$ cat src/rtl/cmd_queue_if.sv
// -----------------------------------------------------------------------------
// cmd_queue_if
// Handshake bundle for cmd_queue: per-source command strobes on the input
// side, and the FIFO head valid/ready pair on the output side.
//   src_valid  NSRC        one-cycle command strobe per source
//   src_cmd    NSRC*CMD_W  command code per source, source i at [i*CMD_W +: CMD_W]
//   out_valid  1           FIFO head valid
//   out_cmd    CMD_W       FIFO head code
//   out_ready  1           consumer takes the head this cycle
// master = command producers / consumer side, slave = the queue itself.
// -----------------------------------------------------------------------------
interface cmd_queue_if #(
    parameter int NSRC  = 4,
    parameter int CMD_W = 4
);
    logic [NSRC-1:0]       src_valid;
    logic [NSRC*CMD_W-1:0] src_cmd;
    logic                  out_valid;
    logic [CMD_W-1:0]      out_cmd;
    logic                  out_ready;

    modport master (
        output src_valid,
        output src_cmd,
        output out_ready,
        input  out_valid,
        input  out_cmd
    );

    modport slave (
        input  src_valid,
        input  src_cmd,
        input  out_ready,
        output out_valid,
        output out_cmd
    );
endinterface

$ cat src/rtl/cmd_queue.sv
// -----------------------------------------------------------------------------
// cmd_queue
// Game command queue: NSRC prioritised command sources (index 0 highest) plus
// a lowest-priority gravity timer feed a DEPTH-entry FIFO. At most one command
// is enqueued per cycle; lost commands bump a saturating drop counter.
// Ports:
//   clk          sole clock, rising edge
//   rst          synchronous active-high reset
//   enable       game running; low flushes the queue and gravity state
//   bus          cmd_queue_if.slave (src_valid/src_cmd in, out_valid/out_cmd/
//                out_ready FIFO head handshake)
//   grav_period  clocks per automatic command, 0 disables gravity
//   grav_cmd     code injected by the gravity timer
//   count        current FIFO occupancy
//   drop_cnt     saturating count of cycles in which a command was lost
// -----------------------------------------------------------------------------
module cmd_queue #(
    parameter int NSRC   = 4,
    parameter int DEPTH  = 16,
    parameter int CMD_W  = 4,
    parameter int TICK_W = 32
) (
    input  logic                     clk,
    input  logic                     rst,
    input  logic                     enable,
    cmd_queue_if.slave               bus,
    input  logic [TICK_W-1:0]        grav_period,
    input  logic [CMD_W-1:0]         grav_cmd,
    output logic [$clog2(DEPTH):0]   count,
    output logic [7:0]               drop_cnt
);
    localparam int AW = $clog2(DEPTH);
    localparam int CW = AW + 1;

    // Storage: plain array, written only on push, read through out_cmd_reg.
    logic [CMD_W-1:0]  mem [DEPTH];

    logic [AW-1:0]     rd_ptr_reg;
    logic [AW-1:0]     wr_ptr_reg;
    logic [CW-1:0]     count_reg;
    logic [CMD_W-1:0]  out_cmd_reg;
    logic [TICK_W-1:0] grav_cnt_reg;
    logic              grav_pend_reg;
    logic [7:0]        drop_cnt_reg;

    // Per-source request: strobe with a non-NONE code.
    logic [NSRC-1:0]   req;

    genvar gi;
    generate
        for (gi = 0; gi < NSRC; gi++) begin : g_req
            assign req[gi] = bus.src_valid[gi] &&
                             (bus.src_cmd[gi*CMD_W +: CMD_W] != '0);
        end
    endgenerate

    // Lowest index wins: scan from the top so the last hit is the winner.
    logic             win_valid;
    logic [CMD_W-1:0] win_cmd;

    always_comb begin
        win_valid = 1'b0;
        win_cmd   = '0;
        for (int i = NSRC - 1; i >= 0; i--) begin
            if (req[i]) begin
                win_valid = 1'b1;
                win_cmd   = bus.src_cmd[i*CMD_W +: CMD_W];
            end
        end
    end

    // More than one request bit set means at least one loser this cycle.
    logic multi_req;
    assign multi_req = |(req & (req - NSRC'(1)));

    logic             pop;
    logic             space;
    logic             grav_expire;
    logic             grav_avail;
    logic             win_grav;
    logic             push;
    logic             grav_push;
    logic             drop_event;
    logic [CMD_W-1:0] push_cmd;
    logic [AW-1:0]    rd_next;
    logic [CW-1:0]    count_next;

    assign pop   = (count_reg != '0) && bus.out_ready;
    // A full queue still accepts a push when the head leaves the same cycle.
    assign space = (count_reg != CW'(DEPTH)) || pop;

    // ">=" rather than "==" so a shortened period takes effect at once.
    assign grav_expire = (grav_period != '0) &&
                         (grav_cnt_reg >= grav_period - TICK_W'(1));
    // An expiry can be served in the very cycle it happens.
    assign grav_avail  = grav_pend_reg || grav_expire;
    // A player command equal to the gravity code satisfies the gravity tick.
    assign win_grav    = win_valid && (win_cmd == grav_cmd);

    assign push_cmd   = win_valid ? win_cmd : grav_cmd;
    assign push       = (win_valid || grav_avail) && space;
    assign grav_push  = !win_valid && grav_avail && space;
    // Losers and a full-queue discard in the same cycle count only once.
    assign drop_event = multi_req || (win_valid && !space);

    assign rd_next = pop ? rd_ptr_reg + AW'(1) : rd_ptr_reg;

    always_comb begin
        count_next = count_reg;
        if (push && !pop) begin
            count_next = count_reg + CW'(1);
        end else if (!push && pop) begin
            count_next = count_reg - CW'(1);
        end
    end

    always_ff @(posedge clk) begin
        if (!rst && enable && push) begin
            mem[wr_ptr_reg] <= push_cmd;
        end
    end

    always_ff @(posedge clk) begin
        if (rst) begin
            rd_ptr_reg    <= '0;
            wr_ptr_reg    <= '0;
            count_reg     <= '0;
            out_cmd_reg   <= '0;
            grav_cnt_reg  <= '0;
            grav_pend_reg <= 1'b0;
            drop_cnt_reg  <= '0;
        end else if (!enable) begin
            rd_ptr_reg    <= '0;
            wr_ptr_reg    <= '0;
            count_reg     <= '0;
            out_cmd_reg   <= '0;
            grav_cnt_reg  <= '0;
            grav_pend_reg <= 1'b0;
        end else begin
            if (push) begin
                wr_ptr_reg <= wr_ptr_reg + AW'(1);
            end
            rd_ptr_reg <= rd_next;
            count_reg  <= count_next;

            // Next head is the entry being written now only when the queue
            // drains to (or starts from) empty; otherwise it is in storage.
            if (push && (rd_next == wr_ptr_reg)) begin
                out_cmd_reg <= push_cmd;
            end else begin
                out_cmd_reg <= mem[rd_next];
            end

            if (win_grav) begin
                grav_cnt_reg <= '0;
            end else if (grav_period != '0) begin
                grav_cnt_reg <= grav_expire ? '0 : grav_cnt_reg + TICK_W'(1);
            end

            // Pending gravity survives until it is enqueued or superseded.
            grav_pend_reg <= win_grav ? 1'b0 : (grav_avail && !grav_push);

            if (drop_event && (drop_cnt_reg != 8'hFF)) begin
                drop_cnt_reg <= drop_cnt_reg + 8'd1;
            end
        end
    end

    assign bus.out_valid = (count_reg != '0);
    assign bus.out_cmd   = out_cmd_reg;
    assign count         = count_reg;
    assign drop_cnt      = drop_cnt_reg;
endmodule
$ cat src/flat_wrapper.sv
// flat-port wrapper written by rule: the top's interface ports become plain ports
module cmd_queue_flat 
#(
    parameter int NSRC   = 4,
    parameter int DEPTH  = 16,
    parameter int CMD_W  = 4,
    parameter int TICK_W = 32
)
  (clk, rst, enable, grav_period, grav_cmd, count, drop_cnt, bus_src_valid, bus_src_cmd, bus_out_ready, bus_out_valid, bus_out_cmd);
  cmd_queue_if #(.NSRC(NSRC), .CMD_W(CMD_W)) bus_i ();
  input  logic clk;
  input  logic rst;
  input  logic enable;
  input  logic [TICK_W-1:0] grav_period;
  input  logic [CMD_W-1:0] grav_cmd;
  output logic [$clog2(DEPTH):0] count;
  output logic [7:0] drop_cnt;
  input wire logic [$bits(bus_i.src_valid)-1:0] bus_src_valid;
  input wire logic [$bits(bus_i.src_cmd)-1:0] bus_src_cmd;
  input wire logic [$bits(bus_i.out_ready)-1:0] bus_out_ready;
  output wire logic [$bits(bus_i.out_valid)-1:0] bus_out_valid;
  output wire logic [$bits(bus_i.out_cmd)-1:0] bus_out_cmd;
  assign bus_i.src_valid = bus_src_valid;
  assign bus_i.src_cmd = bus_src_cmd;
  assign bus_i.out_ready = bus_out_ready;
  assign bus_out_valid = bus_i.out_valid;
  assign bus_out_cmd = bus_i.out_cmd;
  cmd_queue #(.NSRC(NSRC), .DEPTH(DEPTH), .CMD_W(CMD_W), .TICK_W(TICK_W)) u_core (.clk(clk), .rst(rst), .enable(enable), .bus(bus_i), .grav_period(grav_period), .grav_cmd(grav_cmd), .count(count), .drop_cnt(drop_cnt));
endmodule
$ cat config.mk
export PLATFORM = asap7
export DESIGN_NAME = cmd_queue_flat
export DESIGN_NICKNAME = d
export VERILOG_FILES = /design/src/rtl/cmd_queue_if.sv /design/src/rtl/cmd_queue.sv /design/src/flat_wrapper.sv
export SDC_FILE = /design/constraint.sdc
export NUM_CORES = 1
export LEC_CHECK = 0
export BUFFER_PORTS_ARGS = -buffer_cell BUFx2_ASAP7_75t_R
export CELL_PAD_IN_SITES_DETAIL_PLACEMENT = 0
export CELL_PAD_IN_SITES_GLOBAL_PLACEMENT = 1
export CORE_MARGIN = 2.5
export CORE_UTILIZATION = 48
export CORNER = WC
export DETAILED_ROUTE_END_ITERATION = 8
export PLACE_DENSITY = 0.92
export SLEW_MARGIN = 10
export SYNTH_ARGS = -nofsm -noshare
export SYNTH_HDL_FRONTEND = slang
export SYNTH_SLANG_ARGS = --single-unit
$ cat constraint.sdc
# times in ps, capacitances in fF
create_clock -name clk -period 1250 [get_ports clk]
set_input_delay 125 -clock clk [delete_from_list [all_inputs] [get_ports clk]]
set_output_delay 125 -clock clk [all_outputs]
set_load 10 [all_outputs]
==> results.txt, run 1 <==
Max Clock Freq = 985 MHz
Clock share of power = 0.447
Minimum clock period = 1015 ps
Die Wd = 20.8 um
Largest register FFs = 64
Worst r2r src = u_core.grav_cnt_reg[0]$_SDFFE_PP0P_
Nets@finish = 1079
Cts bufs inserted = 17
Unique masters post-synth = 43
Worst setup startpoint = grav_period[2]
Synth Cell Area = 120 sq um
RSZ-0062 raised after global routing = no
Port bufs = 77
Critical path class = in2reg
Remaining antenna violation count after routing = 0
Max VDD drop = 0.969 mV
Placeable Area = 243 sq um
Most frequent cells in the layout = DFFHQNx1 (122), BUFx2 (84), OR3x1 (82), INVx1 (80), NAND2x1 (71)
Hold buffers post-CTS = 0
Synth Register Bits = 122
M3 routed wirelength = 1.26 mm
Setup crit end kind = register
Worst path cell trace = BUFx2 -> OR5x1 -> OR4x1 -> OR3x1 -> OR5x1 -> OA211x2 -> OA211x2 -> AND3x1 -> AO221x2 -> AO21x1 -> AND2x2 -> INVx1 -> FAx1 -> OR3x1 -> OR4x1 -> AO21x1 -> OAI21x1
Routability-driven placement congestion ratio = 0.545
Status = complete, no violations
Wirelength per Cell = 2.21 um
Maximum root-to-sink buffer count = 2
Post-cts resize count = 0
Cell area after layout = 131 sq um
CP max stage delay = 114 ps
CP startpoint kind = input port
PD cells = 1960 nW/um^2
Leak = 1640 nW
Number of fill cells = 1258
Syn nets = 1039
Levels on crit path = 17
CTS Sinks = 122
Largest net degree at the start of global routing = 58
Net Switching = 0.0000655 W
Syn. warnings = 1
Wl on M2 = 900 um
Total number of vias = 9044
Seq/Total Area, Yosys = 0.296
Final Hold Vio Count = 0
TNS Setup = 0 ps
DP HPWL = 1.94 mm
Share of layout cells above drive strength 1 = 0.311
Fraction of registers with async set/reset = 0
Post-CTS Setup Bufs = 0
Combinational share of power = 0.163
Overall power = 0.000258 W
Area delta synth->final = 9.27%
Multi-input logic area = 76.4 sq um
Critical path buffers and inverters = 2
IO Pins = 78
Cell Int Power = 0.000190 W
CTS tree = built
Min-delay src = rst
Sequential power share = 0.390
Remaining DRCs = 0
Clock root buffer = BUFx4
Clock-pin slew of the registers on the worst-case setup and hold paths = 22 ps
Chip height = 20.8 um
Max Slew Vio Count = 0
CP arrival = 1108 ps
Crit-path max FO = 12
Cell family with most CP delay = simple AND/OR/NAND/NOR gates
Vias per Instance = 7.90
Vias in the first global route = 8229
Starting Density = 0.496
Site row count = 57
Worst hold path depth = 2
Post-Synthesis Cells = 978
Total track usage = 0.0688
WL final = 2.53 mm
CP max-delay cell = OR3x1
Cells on worst reg2reg path = 17
Worst-skew pair later-pin latency = 127 ps
Antenna diode count = 0
Layout Skew = 8.65 ps
Worst Hold Class = in2reg
Tcrit/Tclk final = 0.812
Critical path required time = 1343 ps
Max H-tree Level = 4
Die ar. = 434 sq um
Final setup viols = 0
Drt first pass iters = 4
Register area = 35.6 sq um
First-pass GRT wire length = 3.97 mm
Syn Area/Cell = 0.123 sq um
Relative slew slack = 0.252
Main synth FF type = DFFHQNx1
Final core area utilization = 0.542
GRT overflow = 0
Worst-Margin Slew = 239 ps
MaxCap Viol Count = 0
Most common cell after layout, fill and taps aside = DFFHQNx1
Detail Route M4 WL = 257 um
Initial DRC Count = 257
Cell area after placement = 125 sq um
Hold_ws = 31.6 ps
Switching Share = 0.254
==> routing by layer <==
metal  part of all wire  track usage  vias up
M6                    0            0        0
M3                 0.50        0.140      428
M7                    0            0        -
M5                0.046       0.0235        0
M4                 0.10       0.0269       97
M2                 0.36        0.144     4881
M1                    -            -     3638
==> power by group through the flow <==
stage          clock network [W]  registers, W   logic, W
2_1_floorplan                  0      0.000103  0.0000342
3_3_place_gp                   0      0.000103  0.0000405
3_5_place_dp                   0      0.000103  0.0000407
4_1_cts                 0.000115      0.000101  0.0000408
5_1_grt                 0.000119      0.000101  0.0000440
6_report                0.000115      0.000100  0.0000421
==> cells by family after synthesis <==
family / synth area share
AND/OR/NAND/NOR: 0.322
AO/OA/AOI/OAI: 0.247
buffers and inverters: 0.0698
flip-flops: 0.296
XOR/XNOR: 0.0603
adder cells (fa/ha/maj): 0.00606
==> worst reg2reg max path, delay by kind of cell, from the launching register on <==
family | cells | stage delay, ps
and+or+nand+nor | 4 | 202
buffers and inverters | 1 | 30
AOI/OAI and AO/OA | 11 | 444
adders and majority gates | 1 | 60
DFF | 1 | 108
==> Yosys cell counts (all sizes together) (3+ instances only) <==
library cell | n | area share
AND3 | 55 | 0.040
AND5 | 18 | 0.017
XNOR2 | 25 | 0.033
AO21 | 40 | 0.029
AO221 | 9 | 0.011
NOR2 | 17 | 0.013
AND4 | 40 | 0.034
AOI21 | 70 | 0.068
DFFHQN | 122 | 0.30
OA21 | 38 | 0.032
AO211 | 3 | 0.0058
AND2 | 35 | 0.025
INV | 80 | 0.029
OR2 | 30 | 0.022
OAI21 | 26 | 0.025
AO31 | 3 | 0.0058
OR3 | 82 | 0.060
BUF | 64 | 0.041
OA211 | 40 | 0.039
XOR2 | 20 | 0.027
OR4 | 32 | 0.027
MAJ | 4 | 0.0044
NOR3 | 10 | 0.013
NAND2 | 71 | 0.052
OR5 | 19 | 0.018
AO32 | 5 | 0.0048
AO22 | 5 | 0.0055
==> area by class of cell <==
type	instances	area share
Clock buffer	27	0.0428
Clock inverter	5	0.00333
Inverter	80	0.0266
Multi-Input combinational cell	712	0.581
Sequential cell	122	0.271
Tap cell	114	0.0253
Timing Repair Buffer	85	0.0507
==> final timing paths <==
check                                    endpoint  slack, ps
setup / recovery     u_core.count[4]$_SDFFE_PP0P_        235
hold / removal    u_core.drop_cnt[7]$_SDFFE_PP0P_         32
setup reg to reg     u_core.count[4]$_SDFFE_PP0P_        382
hold reg to reg        u_core.mem[4][2]$_DFFE_PP_         78
==> through the flow <==
step	cells	setup slack [ps]
6_report	1145	235
5_1_grt	1145	210
4_1_cts	1143	240
3_5_place_dp	1111	115
3_3_place_gp	1111	122
2_1_floorplan	978	268
No activity file was read; power rests on OpenSTA's default activity.
==> run 2: changes to the inputs <==
CORE_UTILIZATION = 43   (was 48)
PLACE_DENSITY = 0.88   (was 0.92)
clock period = 820 ps   (was 1250 ps; I/O delays follow)
==> results.txt, run 2 (same netlist as run 1, synthesis figures left out) <==
Routability-driven placement congestion ratio = 0.543
Tcrit/Tclk final = 0.990
Cell family with most CP delay = simple AND/OR/NAND/NOR gates
CTS tree = built
Layout Skew = 8.35 ps
Final setup viols = 0
Die ar. = 472 sq um
Most frequent CP cell = OA211x2
GRT overflow = 0
Minimum clock period = 812 ps
Remaining antenna violation count after routing = 0
Starting Density = 0.438
Most common cell after layout, fill and taps aside = BUFx2
Relative slew slack = 0.254
Nets@finish = 1186
Drt first pass iters = 4
Detail Route M4 WL = 230 um
TNS Setup = 0 ps
Wirelength per Cell = 2.12 um
DP HPWL = 2.10 mm
Die Wd = 21.7 um
Final Hold Vio Count = 0
Crit-path max FO = 4
Number of fill cells = 1429
WL final = 2.68 mm
Max VDD drop = 1.98 mV
Max Clock Freq = 1230 MHz
Wl on M2 = 958 um
Vias in the first global route = 8741
Placeable Area = 275 sq um
Initial DRC Count = 253
Clock root buffer = BUFx4
Overall power = 0.000374 W
Setup crit end kind = register
R2r endpoint = u_core.count[4]$_SDFFE_PP0P_
Worst-Margin Slew = 239 ps
PD cells = 2670 nW/um^2
Cts bufs inserted = 17
Share of layout cells above drive strength 1 = 0.381
CP startpoint kind = input port
Critical path required time = 913 ps
CTS Sinks = 122
M3 routed wirelength = 1.39 mm
CP max-delay cell = OR5x1
Site row count = 61
Vias per Instance = 7.48
RSZ-0062 raised after global routing = yes
Final core area utilization = 0.509
Critical path buffers and inverters = 3
Chip height = 21.7 um
Area delta synth->final = 16.1%
Worst path cell trace = BUFx2 -> OR5x1 -> OR4x1 -> OR3x2 -> OR5x1 -> OA211x2 -> OA211x2 -> AND3x1 -> AO221x2 -> AO21x1 -> AND2x2 -> INVx2 -> FAx1 -> BUFx3 -> OA211x2 -> OR4x1 -> NAND2x1
MaxCap Viol Count = 0
Cells on worst reg2reg path = 17
Worst hold path depth = 3
CP max stage delay = 86 ps
CP arrival = 905 ps
Multi-input logic area = 76.7 sq um
WHS Endpoint = u_core.drop_cnt[7]$_SDFFE_PP0P_
Critical path class = in2reg
Remaining DRCs = 0
Largest register FFs = 64
Largest net degree at the start of global routing = 42
R2r setup slk = 28 ps
Max Slew Vio Count = 0
First-pass GRT wire length = 4.22 mm
Maximum root-to-sink buffer count = 2
Leak = 1790 nW
Total number of vias = 9419
Total track usage = 0.0668
IO Pins = 78
Status = complete, no violations
Worst r2r src = u_core.grav_cnt_reg[2]$_SDFFE_PP0P_
Port bufs = 77
Antenna diode count = 0
Min-delay src = rst
Clock-pin slew of the registers on the worst-case setup and hold paths = 23 ps
Worst Hold Class = in2reg
Worst-skew pair later-pin latency = 124 ps
Register area = 35.6 sq um
Max H-tree Level = 4
Most frequent cells in the layout = BUFx2 (174), DFFHQNx1 (122), OR3x1 (81), INVx1 (79), NAND2x1 (71)
run 2: changes by cell type in the layout (fill, tap and decap cells not counted), sizes merged:
cell	previous run	this run
INV	85	90
BUF	112	212
CKINVDC	0	2
run 2: timing repair:
item	4_1_cts	5_1_grt
gates resized for setup	0	5
pin swaps	1	7
setup endpoints to repair	1	2
hold buffers	1	0
hold endpoints to repair	1	0
setup buffers	1	2
gates cloned	0	1
run 2: through the flow:
step           worst slack [ps]  cell area (sq um)  instances  hold slack, ps
2_1_floorplan              -106                121        978            73.6
3_3_place_gp               -115                134       1223            75.5
3_5_place_dp               -127                134       1223            76.2
4_1_cts                    5.63                139       1257            10.4
5_1_grt                   -5.32                140       1260            9.29
6_report                   7.84                140       1260            14.5
run 2: metal layers:
layer  vias to the layer above  global-route usage  share of wire
M5                           0              0.0191          0.035
M2                        5096               0.137           0.36
M7                           -                   0              0
M3                         399               0.144           0.52
M4                          72              0.0229          0.086
M1                        3852                   -              -
M6                           0                   0              0
run 2: cell type report:
type	instances	area share
multi-input combinational	712	0.548
sequential	122	0.255
timing repair buffer	192	0.106
clock buffer	20	0.0286
tap	122	0.0255
inverter	80	0.0251
clock inverter	12	0.0122
run 2: worst register-to-register path: stages (launching register included):
cell,delay [ps]
DFFHQNx1,104
AND2x2,52
AO211x2,36
OA211x2,53
OA221x2,49
OA211x2,57
AOI211x1,28
AO211x2,44
AO221x2,48
AO21x1,32
AND2x2,34
INVx2,15
FAx1,47
AND3x1,48
AND4x1,52
OAI21x1,22
AO21x1,38
OAI21x1,13
run 2: worst max-delay path by stage:
stage | slack [ps] | end | startpoint | depth (start not counted)
detailed placement | -127 | u_core.count[4]$_SDFFE_PP0P_ | grav_period[0] | 19
CTS | 6 | u_core.count[4]$_SDFFE_PP0P_ | grav_period[0] | 19
finish | 8 | u_core.count[2]$_SDFFE_PP0P_ | grav_period[4] | 17
global route | -5 | u_core.count[4]$_SDFFE_PP0P_ | grav_period[4] | 20
global placement | -115 | u_core.count[4]$_SDFFE_PP0P_ | grav_period[0] | 19
floorplan | -106 | u_core.count[4]$_SDFFE_PP0P_ | grav_period[0] | 18
run 2: report_power, final:
part	internal (W)	switching, W
logic	0.0000289	0.0000358
registers	0.000148	0.00000431
clock network	0.0000873	0.0000676
==> run 3: changes to the inputs <==
CELL_PAD_IN_SITES_DETAIL_PLACEMENT = not set   (was 0)
CELL_PAD_IN_SITES_GLOBAL_PLACEMENT = not set   (was 1)
CORE_UTILIZATION = 50   (was 43)
PLACE_DENSITY = 0.83   (was 0.88)
==> results.txt, run 3 (same netlist as run 1, synthesis figures left out) <==
Max H-tree Level = 4
Vias in the first global route = 8805
Worst-skew pair later-pin latency = 125 ps
Min-delay src = rst
CTS Sinks = 122
Worst path cell trace = BUFx3 -> OR5x1 -> OR4x1 -> OR3x1 -> BUFx6f -> BUFx6f -> OA21x2 -> OA21x2 -> OR3x1 -> INVx1 -> AND4x2 -> AO21x1 -> AND2x2 -> INVx2 -> FAx1 -> AND3x1 -> AND4x1 -> OAI21x1 -> AO21x1 -> OAI21x1
Cell Int Power = 0.000268 W
GRT overflow = 0
CP max stage delay = 81 ps
TNS Setup = -0.768 ps
Worst r2r src = u_core.grav_cnt_reg[1]$_SDFFE_PP0P_
Most common cell after layout, fill and taps aside = BUFx2
Setup crit end kind = register
Initial DRC Count = 279
Critical path class = in2reg
Critical path buffers and inverters = 5
Setup WS post-layout = -0.768 ps
Routability-driven placement congestion ratio = 0.558
RSZ-0062 raised after global routing = yes
CP max-delay cell = OR5x1
Leak = 1820 nW
Wirelength per Cell = 2.11 um
PD cells = 2690 nW/um^2
Sequential power share = 0.404
Antenna diode count = 0
Relative slew slack = 0.306
Max VDD drop = 1.70 mV
R2r setup slk = 16 ps
Combinational share of power = 0.177
Cells on worst reg2reg path = 17
WL final = 2.65 mm
Cells after DPL = 1213
Maximum root-to-sink buffer count = 2
Cell area after placement = 133 sq um
Worst hold path depth = 3
Critical path required time = 912 ps
Site row count = 56
Tcrit/Tclk final = 1.00
Area delta synth->final = 16.8%
Clock-pin slew of the registers on the worst-case setup and hold paths = 24 ps
Max Slew Vio Count = 0
First-pass GRT wire length = 4.21 mm
Port bufs = 77
Share of layout cells above drive strength 1 = 0.385
Total number of vias = 9617
Remaining DRCs = 0
M3 routed wirelength = 1.34 mm
Drt first pass iters = 4
Largest net degree at the start of global routing = 42
Die ar. = 421 sq um
Cell area after layout = 141 sq um
Max Clock Freq = 1220 MHz
Wl on M2 = 927 um
Remaining antenna violation count after routing = 0
Cts bufs inserted = 17
Vias per Instance = 7.65
Largest register FFs = 64
Worst-Margin Slew = 222 ps
WHS Endpoint = u_core.drop_cnt[7]$_SDFFE_PP0P_
Clock root buffer = BUFx4
Detail Route M4 WL = 286 um
Final Instance Count excl. Fillers = 1257
Placeable Area = 234 sq um
R2r endpoint = u_core.count[4]$_SDFFE_PP0P_
Violated checks = setup timing
DP HPWL = 2.04 mm
Final setup viols = 1
Most frequent cells in the layout = BUFx2 (178), DFFHQNx1 (122), OR3x1 (82), INVx1 (78), NAND2x1 (71)
Net Switching = 0.000108 W
Minimum clock period = 821 ps
Clock share of power = 0.419
MaxCap Viol Count = 0
Switching Share = 0.285
Crit-path max FO = 6
CP startpoint kind = input port
Status = finished with violations
Chip height = 20.5 um
Final Hold Vio Count = 0
IO Pins = 78
Starting Density = 0.515
Final core area utilization = 0.602
Die Wd = 20.5 um
CTS tree = built
Cell family with most CP delay = simple AND/OR/NAND/NOR gates
CP arrival = 912 ps
Nets@finish = 1193
Worst Hold Class = in2reg
Total track usage = 0.0751
Layout Skew = 9.18 ps
==> run 3: changes by cell type in the layout (fill, tap and decap cells not counted), sizes merged <==
cell / delta
BUF: +8
INV: -1
==> run 3: worst register-to-register path, stage by stage, from the launching register on <==
cell,delay [ps]
DFFHQNx1,95
OR3x1,59
AO211x2,38
OA211x2,53
OA221x2,48
OA211x2,56
AOI211x1,28
AO211x2,44
AO221x2,47
AO21x1,33
AND2x2,35
INVx2,15
FAx1,56
AND3x1,50
AND4x1,51
OAI21x1,22
AO21x1,38
OAI21x1,13
==> run 3: power groups by stage <==
stage	Sequential, W	Clock [W]	Combinational [W]
floorplan	0.000157	0	0.0000522
global placement	0.000157	0	0.0000650
detailed placement	0.000157	0	0.0000658
CTS	0.000153	0.000159	0.0000660
global route	0.000153	0.000164	0.0000695
finish	0.000153	0.000158	0.0000667
==> run 3: how the worst max path moves through the flow <==
| stage | start | endpoint | slack [ps] | depth (start not counted) |
|---|---|---|---|---|
| final | grav_period[2] | u_core.count[4]$_SDFFE_PP0P_ | -0.8 | 20 |
| after global routing | grav_period[0] | u_core.count[4]$_SDFFE_PP0P_ | -16 | 20 |
| after CTS | grav_period[4] | u_core.count[4]$_SDFFE_PP0P_ | -0.09 | 19 |
| after detailed placement | grav_period[0] | u_core.count[4]$_SDFFE_PP0P_ | -128 | 19 |
| after global placement | grav_period[0] | u_core.count[4]$_SDFFE_PP0P_ | -114 | 19 |
| after floorplan | grav_period[0] | u_core.count[4]$_SDFFE_PP0P_ | -106 | 18 |
==> run 3: final cells by class <==
type | count | area (sq um)
clock buffer | 21 | 4.20
clock inverter | 11 | 1.60
fill | 1142 | 92.9
inverter | 80 | 3.53
multi-input combinational | 712 | 76.8
sequential | 122 | 35.6
tap | 112 | 3.27
timing repair buffer | 199 | 15.6
==> run 3: repair_timing <==
action                     4_1_cts  5_1_grt
hold buffers                     1        0
hold endpoints to repair         1        0
resized for setup                4       14
pin swaps                        7       14
gates cloned                     0        1
setup buffers                    5        5
setup endpoints to repair        1        2
==> run 3: per-stage QoR <==
stage	hold slack (ps)	total power [W]	setup slack, ps
finish	15.8	0.000377	-0.768
global route	9.49	0.000387	-16.3
CTS	13.6	0.000377	-0.0886
detailed placement	77.1	0.000223	-128
global placement	76.1	0.000222	-114
floorplan	73.6	0.000209	-106
==> run 3: layer usage <==
layer / track usage / up-vias / part of all wire
M7: 0 / - / 0
M6: 0 / 0 / 0
M5: 0.0182 / 0 / 0.037
M4: 0.0287 / 67 / 0.11
M3: 0.158 / 532 / 0.51
M2: 0.159 / 5153 / 0.35
M1: - / 3865 / -
